### config.mk
export PLATFORM = asap7
export DESIGN_NAME = alu_uart_ctrl_flat
export DESIGN_NICKNAME = d
export VERILOG_FILES = /design/src/rtl/alu_pkg.sv /design/src/rtl/alu_uart_ctrl_if.sv /design/src/rtl/alu_uart_ctrl.sv /design/src/flat_wrapper.sv
export SDC_FILE = /design/constraint.sdc
export NUM_CORES = 1
export LEC_CHECK = 0
export ABC_AREA = 1
export BUFFER_PORTS_ARGS = -buffer_cell BUFx2_ASAP7_75t_R
export CORE_UTILIZATION = 52
export CORNER = BC
export CTS_CLUSTER_SIZE = 12
export DETAILED_ROUTE_END_ITERATION = 10
export GPL_ROUTABILITY_DRIVEN = 0
export PLACE_DENSITY_LB_ADDON = 0.15
export SLEW_MARGIN = 25
export SYNTH_ARGS = -nofsm -noshare
export SYNTH_HDL_FRONTEND = slang
export SYNTH_SLANG_ARGS = --single-unit
### constraint.sdc
# times in ps, capacitances in fF
create_clock -name clk -period 180 [get_ports clk]
set_input_delay 18 -clock clk [delete_from_list [all_inputs] [get_ports clk]]
set_output_delay 18 -clock clk [all_outputs]
set_load 0.5 [all_outputs]
### src/rtl/alu_pkg.sv
// rtl/alu_pkg.sv - shared ALU opcode constants and controller state encoding
package alu_pkg;

    localparam int N_DEFAULT    = 8;
    localparam int N_OP_DEFAULT = 6;

    localparam logic [5:0] OP_ADD = 6'd32;
    localparam logic [5:0] OP_SUB = 6'd34;
    localparam logic [5:0] OP_AND = 6'd36;
    localparam logic [5:0] OP_OR  = 6'd37;
    localparam logic [5:0] OP_XOR = 6'd38;
    localparam logic [5:0] OP_SRA = 6'd3;
    localparam logic [5:0] OP_SRL = 6'd2;
    localparam logic [5:0] OP_NOR = 6'd39;

    localparam logic [2:0] S_A       = 3'd0;
    localparam logic [2:0] S_B       = 3'd1;
    localparam logic [2:0] S_OP      = 3'd2;
    localparam logic [2:0] S_START   = 3'd3;
    localparam logic [2:0] S_WAIT_TX = 3'd4;

endpackage

### src/rtl/alu_uart_ctrl_if.sv
// rtl/alu_uart_ctrl_if.sv - UART byte handshakes and registered ALU operand bus
interface alu_uart_ctrl_if #(
    parameter int N    = 8,
    parameter int N_op = 6
);
    logic [N-1:0]    rx_data;
    logic            rx_done;
    logic [N-1:0]    alu_result;
    logic            tx_done;
    logic [N-1:0]    date_a;
    logic [N-1:0]    date_b;
    logic [N_op-1:0] op;
    logic [N-1:0]    tx_data;
    logic            tx_start;
    logic            busy;

    modport master (
        input  rx_data, rx_done, alu_result, tx_done,
        output date_a, date_b, op, tx_data, tx_start, busy
    );

    modport slave (
        output rx_data, rx_done, alu_result, tx_done,
        input  date_a, date_b, op, tx_data, tx_start, busy
    );
endinterface

### src/rtl/alu_uart_ctrl.sv
// rtl/alu_uart_ctrl.sv - collects A, B, opcode bytes for the ALU and returns its result
import alu_pkg::*;

module alu_uart_ctrl #(
    parameter int N    = 8,
    parameter int N_op = 6
) (
    input  logic             clk,
    input  logic             reset,
    alu_uart_ctrl_if.master  bus
);
    logic [2:0] state;

    assign bus.busy = (state == S_START) || (state == S_WAIT_TX);

    always_ff @(posedge clk) begin
        if (reset) begin
            state        <= S_A;
            bus.date_a   <= '0;
            bus.date_b   <= '0;
            bus.op       <= '0;
            bus.tx_data  <= '0;
            bus.tx_start <= 1'b0;
        end else begin
            case (state)
                S_A: if (bus.rx_done) begin
                    bus.date_a <= bus.rx_data;
                    state      <= S_B;
                end
                S_B: if (bus.rx_done) begin
                    bus.date_b <= bus.rx_data;
                    state      <= S_OP;
                end
                S_OP: if (bus.rx_done) begin
                    bus.op <= bus.rx_data[N_op-1:0];
                    state  <= S_START;
                end
                // the ALU has had a full cycle on the freshly registered operands
                S_START: begin
                    bus.tx_data  <= bus.alu_result;
                    bus.tx_start <= 1'b1;
                    state        <= S_WAIT_TX;
                end
                S_WAIT_TX: begin
                    bus.tx_start <= 1'b0;
                    if (bus.tx_done)
                        state <= S_A;
                end
                default: state <= S_A;
            endcase
        end
    end
endmodule

### src/flat_wrapper.sv
// flat-port wrapper written by rule: the top's interface ports become plain ports
module alu_uart_ctrl_flat 
#(
    parameter int N    = 8,
    parameter int N_op = 6
)
  (clk, reset, bus_rx_data, bus_rx_done, bus_alu_result, bus_tx_done, bus_date_a, bus_date_b, bus_op, bus_tx_data, bus_tx_start, bus_busy);
  alu_uart_ctrl_if #(.N(N), .N_op(N_op)) bus_i ();
  input  logic clk;
  input  logic reset;
  input wire logic [$bits(bus_i.rx_data)-1:0] bus_rx_data;
  input wire logic [$bits(bus_i.rx_done)-1:0] bus_rx_done;
  input wire logic [$bits(bus_i.alu_result)-1:0] bus_alu_result;
  input wire logic [$bits(bus_i.tx_done)-1:0] bus_tx_done;
  output wire logic [$bits(bus_i.date_a)-1:0] bus_date_a;
  output wire logic [$bits(bus_i.date_b)-1:0] bus_date_b;
  output wire logic [$bits(bus_i.op)-1:0] bus_op;
  output wire logic [$bits(bus_i.tx_data)-1:0] bus_tx_data;
  output wire logic [$bits(bus_i.tx_start)-1:0] bus_tx_start;
  output wire logic [$bits(bus_i.busy)-1:0] bus_busy;
  assign bus_i.rx_data = bus_rx_data;
  assign bus_i.rx_done = bus_rx_done;
  assign bus_i.alu_result = bus_alu_result;
  assign bus_i.tx_done = bus_tx_done;
  assign bus_date_a = bus_i.date_a;
  assign bus_date_b = bus_i.date_b;
  assign bus_op = bus_i.op;
  assign bus_tx_data = bus_i.tx_data;
  assign bus_tx_start = bus_i.tx_start;
  assign bus_busy = bus_i.busy;
  alu_uart_ctrl #(.N(N), .N_op(N_op)) u_core (.clk(clk), .reset(reset), .bus(bus_i));
endmodule
; Word-level counts from Yosys, hierarchy flattened
; Cells that the tools add are included.
[word_totals]
in_bits = 20
output_inout_bits = 32
register_bits = 34
[op_classes]
reduce_logical = 7
eq_ne = 8
n_mux = 6
[op_table]
columns = op, n
row1 = case mux 3 bit (5 select lines), 1
row2 = two-way mux 3 bit, 4
row3 = "!= test 2 bit, second input constant", 4
row4 = "== test 3 x 2 -> 1 bit, second input constant", 2
row5 = AND reduction 2 bit, 3
row6 = AND reduction 4 bit, 1
row7 = "== test 3 x 1 -> 1 bit, second input constant", 1
row8 = "== test 3 bit, second input constant", 1
row9 = zero test 3 bit, 1
row10 = case mux 1 bit (2 select lines), 1
row11 = nonzero test 2 bit, 1
row12 = logical OR 1 bit, 1

; Depth between registers and ports, before layout
; Gate-level depths: netlist (run 1).
[depth]
word_depth = 3
ltp_mapped = 6
mapped_depth_nobuf = 5

; Worst setup path after synthesis (run 1)
; No wires, ideal clock.
[synth_timing]
path_type = reg-to-reg
from = register u_core.state[1]
to = register u_core.bus.date_b[2] (netlist name)
path_buffers = 1
arrival_ps = 149.0
period_less_slack_ps = 164.2
path_stages_with_launch = 7
setup_slack_ps = 15.8
path_cell_list = DFFHQNx1 > NAND2x1 > NOR2x2 > NAND2x2 > BUFx6f > OAI21x1 > AOI21x1
[synth_between]
elab_chain_len = 2
[synth_rtl]
columns = item, line
row1 = from (decl), alu_uart_ctrl.sv:12  ; logic [2:0] state;
row2 = from (signal assigned), alu_uart_ctrl.sv:18  ; state <= S_A;
row3 = from (signal assigned), alu_uart_ctrl.sv:28  ; state <= S_B;
row4 = from (signal assigned), alu_uart_ctrl.sv:32  ; state <= S_OP;
row5 = == test 3 x 1 -> 1 bit, alu_uart_ctrl.sv:25  ; case (state)
row6 = AND reduction 2 bit (no line), -
; No other way between the ends.
; A chain may end at the register's enable or synchronous reset.

; Worst setup path after layout (run 1)
[layout_timing]
from = register u_core.state[2]
to = register u_core.bus.date_b[5] (netlist name)
[layout_between]
elab_chain_len = 2
[layout_rtl]
columns = item, line
row1 = == test 3 x 1 -> 1 bit, alu_uart_ctrl.sv:25
row2 = AND reduction 2 bit (no line), -
; No other way between the ends.

==> results.toml, run 1 <==
[drt]
dr.pass1.iters = 4
drt-m2-wl_um = 154
routedWlPerCell_um = 1.48
wl_um = 417
dr_wl_m4_um = 32
drcViolationCount = 0
vias = 1574
ant_nets = 0
viasPerCell = 5.60
drt_iter0_markers = 23
wl_m3_um = 203

[layout]
final_nets = 253
fill_cells = 247
drive_gt1_share_pct = 46.8
fin_area_um2 = 28.9
antennaDiodeCount = 0
layout.cells.non_filler = 281
syn2layout_area_growth_pct = 27.3

[setup_path]
r2r_slack_ps = 9
r2r-end = "u_core.bus.date_b[5]"
path_class = "flip-flop to flip-flop"
cp_max_fo = 16
r2r-start = "u_core.state[2]"
reg2reg_depth = 6
slowest_stage = "DFFHQNx2"
cp-endpoint = "u_core.bus.date_b[5]"
cp-startpoint = "u_core.state[2]"
crit_path_end_kind = "flip-flop"
cp.required_ps = 205
crit_chain = "BUFx3, NAND2x1, NOR2x2, NAND2x2, NOR2x1, AOI211x1"
startpoint_type = "flip-flop"
critPathMaxStageDelay_ps = 46
worst_ep_arrival_time_ps = 197

[hold_path]
hp-start = "bus_alu_result[5]"
hold_path_class = "input pin to flip-flop"

[place]
dp_hpwl_um = 314
dpl.cell_count = 260
numPortBuffers = 51
place_area_um2 = 27.1

[logic_synthesis]
synth_most_common_cell = "INVx1"
synth_cell_types = 22
synthArstFlopShare_pct = 0
netlist.area_leader.share_pct = 43.7
syn_inst = 165
syn_nets = 185
synth_seq_area_share_pct = 43.7
synth_top_area_cell = "DFFHQNx1"
synth_seq_cells = 34
yosys_most_used_dff = "DFFHQNx1"
syn_area_um2 = 22.7
avgSynthCellArea_um2 = 0.137
synth_common_cells = "INVx1 (35), DFFHQNx1 (34), OA21x2 (20)"
ys_warn_count = 1
synthTopCellsByArea = "DFFHQNx1 (44%), AOI211x1 (10%), OA21x2 (9.0%)"

[global_routing]
grt_use_m2_pct = 13.8
grt_max_degree = 18
globalRoutem4Util_pct = 3.84
busiest_layer = "M3"
grtUsagem3_pct = 14.8
grt_pass1_wl_um = 707
grt_use_total_pct = 7.41
grt-ovfl-total = 0
grt_pass1_vias = 1662

[pwr]
swShare_pct = 35.8
p_seq_share_pct = 45.2
p_total_uw = 1020
p_int_uw = 657
p_clk_share_pct = 14.5
p_switching_uw = 367
ir_drop_uv = 5840
p_comb_share_pct = 40.3
leakagePower_uw = 0.0160
power_density_mw_per_mm2 = 35400

[die]
io_pins = 52
core-area_um2 = 42.3
die_x_um = 8.61
dieArea_um2 = 74.0
die_y_um = 8.61
rows = 24
start_util_pct = 53.6

[sta]
totalNegativeSetupSlack_ps = 0
fmax_mhz = 5830
slew_headroom_pct = 72.6
slew_violations = 0
min_period_ps = 171
finClkSkew_ps = 2.38
setup_violations = 0
hold_violations = 0
fin_crit_sh_pct = 95.2
rsz0062_at_grt = "false"
tightest_slew_ps = 87.6

[clocking]
clk_pin_slew_ps = 22
cts_max_level = 2
cts_tree = "done"
numCtsBuffers = 5
clockBufferDepth = 2
clk_latency_ps = 37
clockRootBuffer = "BUFx2"
numClockSinks = 34

[run_status]
outcome = "complete, no violations"

[run]
cap_violations = 0
routing by layer:
metal	part of all wire (%)	vias up
M7	0	-
M6	0	0
M3	49	78
M2	37	808
M1	-	657
M5	6.0	0
M4	7.7	31
critical path: cells and delay by family, from the launching register on:
family                 cells  cell delay [ps]
and+or+nand+nor            4               77
DFF                        1               46
buffers and inverters      1               20
AOI/OAI and AO/OA          1               12
placed cells by master, fill, tap and decap left out:
master	Yosys	layout
BUFx4f	0	1
DFFHQNx2	0	3
BUFx6f	4	1
DFFHQNx1	34	31
INVx2	2	2
OAI21x1	8	8
NAND2x2	3	4
NAND2x1	4	3
OA21x2	20	20
AOI211x1	13	13
INVx1	35	35
NOR2x2	2	2
AO21x1	1	1
NOR3x1	2	2
OR2x2	1	1
INVx3	1	2
AND2x2	1	1
AOI21x1	11	11
BUFx2	1	64
NAND3x1	1	1
BUFx3	1	8
OR4x1	2	2
NOR2x1	17	17
power groups by stage:
stage,registers (uW),logic (uW),clock network [uW]
final,463,412,149
after global placement,480,370,0
after floorplan,476,301,0
after detailed placement,482,376,0
after CTS,470,387,151
after global routing,468,433,158
logic make-up after synthesis:
logic type	share of synthesized area, %
AO/OA/AOI/OAI	29.2
buffers and inverters	12.0
flip-flops	43.7
AND/OR/NAND/NOR	15.1
final cells by class:
type / count / area, um2 / area share (%)
Sequential cell: 34 / 9.96 / 34.5
Inverter: 38 / 1.72 / 5.96
Clock buffer: 6 / 0.481 / 1.67
Clock inverter: 1 / 0.0729 / 0.252
Tap cell: 48 / 1.40 / 4.85
Multi-Input combinational cell: 86 / 10.1 / 35.0
Timing Repair Buffer: 68 / 5.15 / 17.8
per-stage QoR:
step	setup WS, ps	hold slack [ps]	utilization, %
5_1_grt	4.01	1.20	68.2
2_1_floorplan	15.8	20.4	-
4_1_cts	1.37	3.12	67.2
6_report	8.62	4.10	68.2
3_5_place_dp	7.39	36.1	64.0
3_3_place_gp	9.23	35.9	64.0
how the worst min path moves through the flow:
stage,to,slack [ps],cells after the start
5_1_grt,u_core.bus.tx_data[4],1,3
2_1_floorplan,u_core.bus.date_a[4],20,2
3_3_place_gp,u_core.bus.date_a[6],36,1
6_report,u_core.bus.tx_data[5],4,3
3_5_place_dp,u_core.bus.date_b[2],36,1
4_1_cts,u_core.bus.tx_data[5],3,3
registers in the layout (all words and copies together), names as in the netlist:
| name | count |
|---|---|
| u_core.bus.date_a | 8 |
| u_core.bus.date_b | 8 |
| u_core.bus.op | 6 |
| u_core.bus.tx_data | 8 |
| u_core.bus.tx_start | 1 |
| u_core.state | 3 |
timing repair:
item,4_1_cts,5_1_grt
pin swaps,0,1
setup buffers,1,5
setup endpoints to repair,1,1
gates resized for setup,4,0
endpoints found under the hold margin,22,0
hold buffers,8,0
Power figures use the tool's default switching activity.
==> inputs of run 2 (changes only) <==
--- a/config.mk
+++ b/config.mk
@@ -12,6 +12,7 @@
 export CTS_CLUSTER_SIZE = 12
 export DETAILED_ROUTE_END_ITERATION = 10
 export GPL_ROUTABILITY_DRIVEN = 0
+export HOLD_SLACK_MARGIN = 6.0
 export PLACE_DENSITY_LB_ADDON = 0.15
 export SLEW_MARGIN = 25
 export SYNTH_ARGS = -nofsm -noshare
==> run 2 against run 1 <==
Against the previous run:
- fmax is 0.44% higher
- critical path depth stayed put
- die area stayed put
- worst hold slack better by 3.9 ps
- clock power hardly changed
- sequential power hardly changed
==> results.toml, run 2 (synthesized netlist as in run 1, its figures left out) <==
[run_status]
outcome = "complete, no violations"

[sta]
setup_violations = 0
slew_headroom_pct = 72.7
hold_violations = 0
finClkSkew_ps = 2.57
final.setup.worst_slack_ps = 9.37
tightest_slew_ps = 87.3
slew_violations = 0
min_period_ps = 171
fin_crit_sh_pct = 94.8
fin_hold_ws_ps = 7.95
fmax_mhz = 5860
totalNegativeSetupSlack_ps = 0
rsz0062_at_grt = "false"

[drt]
routedWlPerCell_um = 1.46
viasPerCell = 5.48
drt_iter0_markers = 18
dr.pass1.iters = 2
vias = 1599
drcViolationCount = 0
ant_nets = 0
wl_um = 425

[layout]
syn2layout_area_growth_pct = 30.9
antennaDiodeCount = 0
top_regs = "u_core.bus.date_a: 8 flops, u_core.bus.date_b: 8 flops, u_core.bus.tx_data: 8 flops"
fin_area_um2 = 29.7
seqCellArea_um2 = 9.96
drive_gt1_share_pct = 49.2
mostFrequentLayoutCell = "BUFx2"
fill_cells = 238
multiInputGateArea_um2 = 10.1
final_nets = 264
final_cell_mix = "BUFx2 (75), INVx1 (35), DFFHQNx1 (31)"

[place]
numPortBuffers = 51
dp_hpwl_um = 314
place_area_um2 = 27.1
place_ws_ps = 7.39

[global_routing]
grt_pass1_vias = 1720
grt_max_degree = 18
grtUsagem3_pct = 15.3
grt_use_m2_pct = 14.0
busiest_layer = "M3"
grt_use_total_pct = 7.56
globalRoutem4Util_pct = 3.68
grt-ovfl-total = 0
grt_pass1_wl_um = 723

[clocking]
cts_max_level = 2
clockBufferDepth = 2
clk_latency_ps = 37
clk_pin_slew_ps = 23
clockRootBuffer = "BUFx2"
numClockSinks = 34
numCtsBuffers = 5
cts_tree = "done"

[hold_path]
hold_path_class = "input pin to flip-flop"

[setup_path]
crit_chain = "BUFx3, NAND2x1, NOR2x2, NAND2x2, NOR2x1, AOI211x1"
slowest_stage = "DFFHQNx2"
path_class = "flip-flop to flip-flop"
cp.required_ps = 206
startpoint_type = "flip-flop"
crit_path_end_kind = "flip-flop"
cp_max_fo = 16
worst_ep_arrival_time_ps = 196
critPathMaxStageDelay_ps = 46

[die]
die_x_um = 8.61
core-area_um2 = 42.3
io_pins = 52
die_y_um = 8.61
start_util_pct = 53.6
rows = 24
dieArea_um2 = 74.0

[pwr]
leakagePower_uw = 0.0165
ir_drop_uv = 5850
power_density_mw_per_mm2 = 34700

[run]
cap_violations = 0
run 2: changes by cell type in the layout (fill, tap and decap cells not counted), sizes merged:
| cell | change |
|---|---|
| BUF | +11 |
run 2: report_power, final:
part | total [uW] | switching, uW | leakage [uW] | internal (uW)
sequential | 463 | 51.0 | 0.00568 | 412
clock | 148 | 94.7 | 0.000353 | 53.8
combinational | 417 | 222 | 0.0105 | 195
total | 1030 | 368 | 0.0165 | 661
run 2: what timing repair did:
| action | CTS | global route |
|---|---|---|
| endpoints found under the hold margin | 30 | 1 |
| hold buffers | 18 | 1 |
| setup buffers | 1 | 5 |
| pin swaps | 0 | 1 |
| cloned | 0 | 0 |
| resized for setup | 4 | 0 |
| endpoints found under the setup margin | 1 | 1 |
run 2: area by class of cell:
cell class | instances | area share, %
Inverter | 38 | 5.80
Multi-Input combinational cell | 86 | 34.0
Clock buffer | 6 | 1.62
Clock inverter | 1 | 0.246
Sequential cell | 34 | 33.5
Timing Repair Buffer | 79 | 20.0
Tap cell | 48 | 4.72
run 2: critical path, delay by kind of cell (launching register included):
family / cells / cell delay (ps)
compound gates: 1 / 12
buf+inv: 1 / 20
flops: 1 / 46
simple gates: 4 / 77
run 2: final timing paths:
path                              from  slack, ps  depth (start not counted)                   end
setup / recovery       u_core.state[2]          9                          6  u_core.bus.date_b[5]
hold / removal          bus_rx_data[5]          8                          4  u_core.bus.date_a[5]
setup reg to reg       u_core.state[2]          9                          6  u_core.bus.date_b[5]
hold reg to reg   u_core.bus.date_b[0]         37                          1  u_core.bus.date_b[0]
run 2: metrics by stage:
step                power (uW)  util (%)  std cells
floorplan                  777         -        165
global placement           850      64.0        260
detailed placement         858      64.0        260
CTS                       1010      68.9        286
global route              1060      70.1        292
finish                    1030      70.1        292
run 2: metal layers:
layer,part of all wire (%),wire length [um],up-vias
M1,-,-,679
M2,37,157,816
M3,49,209,70
M4,7.1,30,34
M5,6.4,27,0
M6,0,0,0
M7,0,0,-
==> inputs of run 3 (changes only) <==
--- a/config.mk
+++ b/config.mk
@@ -7,6 +7,7 @@
 export LEC_CHECK = 0
 export ABC_AREA = 1
 export BUFFER_PORTS_ARGS = -buffer_cell BUFx2_ASAP7_75t_R
+export CORE_MARGIN = 0.5
 export CORE_UTILIZATION = 52
 export CORNER = BC
 export CTS_CLUSTER_SIZE = 12
@@ -14,6 +15,7 @@
 export GPL_ROUTABILITY_DRIVEN = 0
 export HOLD_SLACK_MARGIN = 6.0
 export PLACE_DENSITY_LB_ADDON = 0.15
+export SETUP_SLACK_MARGIN = 20.0
 export SLEW_MARGIN = 25
 export SYNTH_ARGS = -nofsm -noshare
 export SYNTH_HDL_FRONTEND = slang
==> run 3 against run 2 <==
Against the previous run:
- setup slack better by 5.9 ps
- routed wire length is 0.94% higher
- largest cell class unchanged
- worst hold slack better by 0.088 ps
- global-route usage is 2.5 points higher
- clock-buffer cell count is 1 higher
- utilization is 5.3 points higher
- cell count is 5.1% higher
- sequential power hardly changed
- via count is 5.8% higher
- fmax is 3.6% higher
- clock power is 46% higher
- critical path depth is 1 lower
==> results.toml, run 3 (synthesized netlist as in run 1, its figures left out) <==
[run_status]
outcome = "complete, no violations"

[setup_path]
startpoint_type = "flip-flop"
slowest_stage = "DFFHQNx2"
r2r-start = "u_core.state[1]"
crit_chain = "INVx1, NOR2x1, NAND2x2, NAND2x1, BUFx3"
path_class = "flip-flop to output pin"
cp.required_ps = 162
critPathMaxStageDelay_ps = 48
cp-startpoint = "u_core.state[2]"
crit_path_end_kind = "output pin"
worst_ep_arrival_time_ps = 147
cp_max_fo = 3

[drt]
drt-m2-wl_um = 158
viasPerCell = 5.51
routedWlPerCell_um = 1.40
vias = 1691
wl_m3_um = 222
ant_nets = 0
dr.pass1.iters = 2
wl_um = 429
dr_wl_m4_um = 30
drcViolationCount = 0
drt_iter0_markers = 12

[sta]
totalNegativeSetupSlack_ps = 0
min_period_ps = 165
rsz0062_at_grt = "true"
tightest_slew_ps = 90.4
slew_headroom_pct = 71.7
fin_crit_sh_pct = 91.5
setup_violations = 0
fmax_mhz = 6070
slew_violations = 0
finClkSkew_ps = 3.23
hold_violations = 0

[global_routing]
grt_use_total_pct = 10.0
grt_pass1_wl_um = 731
grt-ovfl-total = 0
grt_max_degree = 18
grt_pass1_vias = 1747

[clocking]
cts_max_level = 2
clockRootBuffer = "BUFx2"
cts_tree = "done"
clk_latency_ps = 38
numCtsBuffers = 5
clockBufferDepth = 2
clk_pin_slew_ps = 25
numClockSinks = 34

[hold_path]
hp-start = "bus_rx_data[5]"
hold_path_class = "input pin to flip-flop"

[pwr]
ir_drop_uv = 7100
p_total_uw = 1180
power_density_mw_per_mm2 = 37000
leakagePower_uw = 0.0193

[layout]
final_cell_mix = "BUFx2 (76), INVx1 (34), DFFHQNx1 (31)"
drive_gt1_share_pct = 54.1
final_nets = 278
top_regs = "u_core.bus.date_a: 8 flops, u_core.bus.date_b: 8 flops, u_core.bus.tx_data: 8 flops"
mostFrequentLayoutCell = "BUFx2"
syn2layout_area_growth_pct = 40.7
antennaDiodeCount = 0

[die]
core-area_um2 = 42.3
die_y_um = 7.61
io_pins = 52
rows = 24
dieArea_um2 = 57.8
die_x_um = 7.61
start_util_pct = 53.6

[place]
dp_hpwl_um = 293
numPortBuffers = 51

[run]
cap_violations = 0
[run 3: final cells by class]
class                           instances  area (um2)
Timing Repair Buffer                   92        7.42
Tap cell                               48        1.40
Multi-Input combinational cell         87        10.5
Inverter                               38        1.76
Sequential cell                        34        9.96
Clock inverter                          1      0.0729
Fill cell                             209        10.4
Clock buffer                            7       0.831
[run 3: report_power, final]
group          internal, uW  switching, uW
registers               412           52.4
clock network           115            101
logic                   252            249
total                   780            402
[run 3: what timing repair did]
| item | in CTS | in global routing |
|---|---|---|
| setup endpoints to repair | 28 | 21 |
| cloned | 1 | 0 |
| gates resized for setup | 12 | 3 |
| setup buffers | 14 | 3 |
| pin swaps | 5 | 5 |
| hold buffers | 17 | 4 |
| endpoints found under the hold margin | 30 | 4 |
[run 3: final timing paths]
path | cells past startpoint | endpoint | slack [ps]
max reg2reg | 5 | u_core.bus.date_a[7] | 16
min reg2reg | 1 | u_core.bus.date_b[2] | 37
min | 4 | u_core.bus.date_a[5] | 8
max | 5 | bus_busy | 15
[run 3: critical path: cells and delay by family (launching register included)]
| family | cells | cell delay [ps] |
|---|---|---|
| buffers and inverters | 2 | 27 |
| AND/OR/NAND/NOR | 3 | 33 |
| flip-flops | 1 | 48 |
[run 3: metal layers]
metal	GRT usage, %	up-vias	share of wire, %
M2	20.0	868	37
M4	4.21	32	7.0
M7	0	-	0
M5	3.66	0	4.0
M6	0	0	0
M1	-	709	-
M3	20.8	82	52
[run 3: through the flow]
step	cell area (um2)	worst slack, ps	util (%)	instances	hold WS, ps
3_3_place_gp	27.1	14.3	64.0	260	35.9
5_1_grt	31.9	9.77	75.4	307	6.85
3_5_place_dp	27.1	12.5	64.0	260	36.3
2_1_floorplan	22.7	20.3	-	165	20.4
4_1_cts	31.1	14.5	73.6	300	6.24
6_report	31.9	15.3	75.4	307	8.04
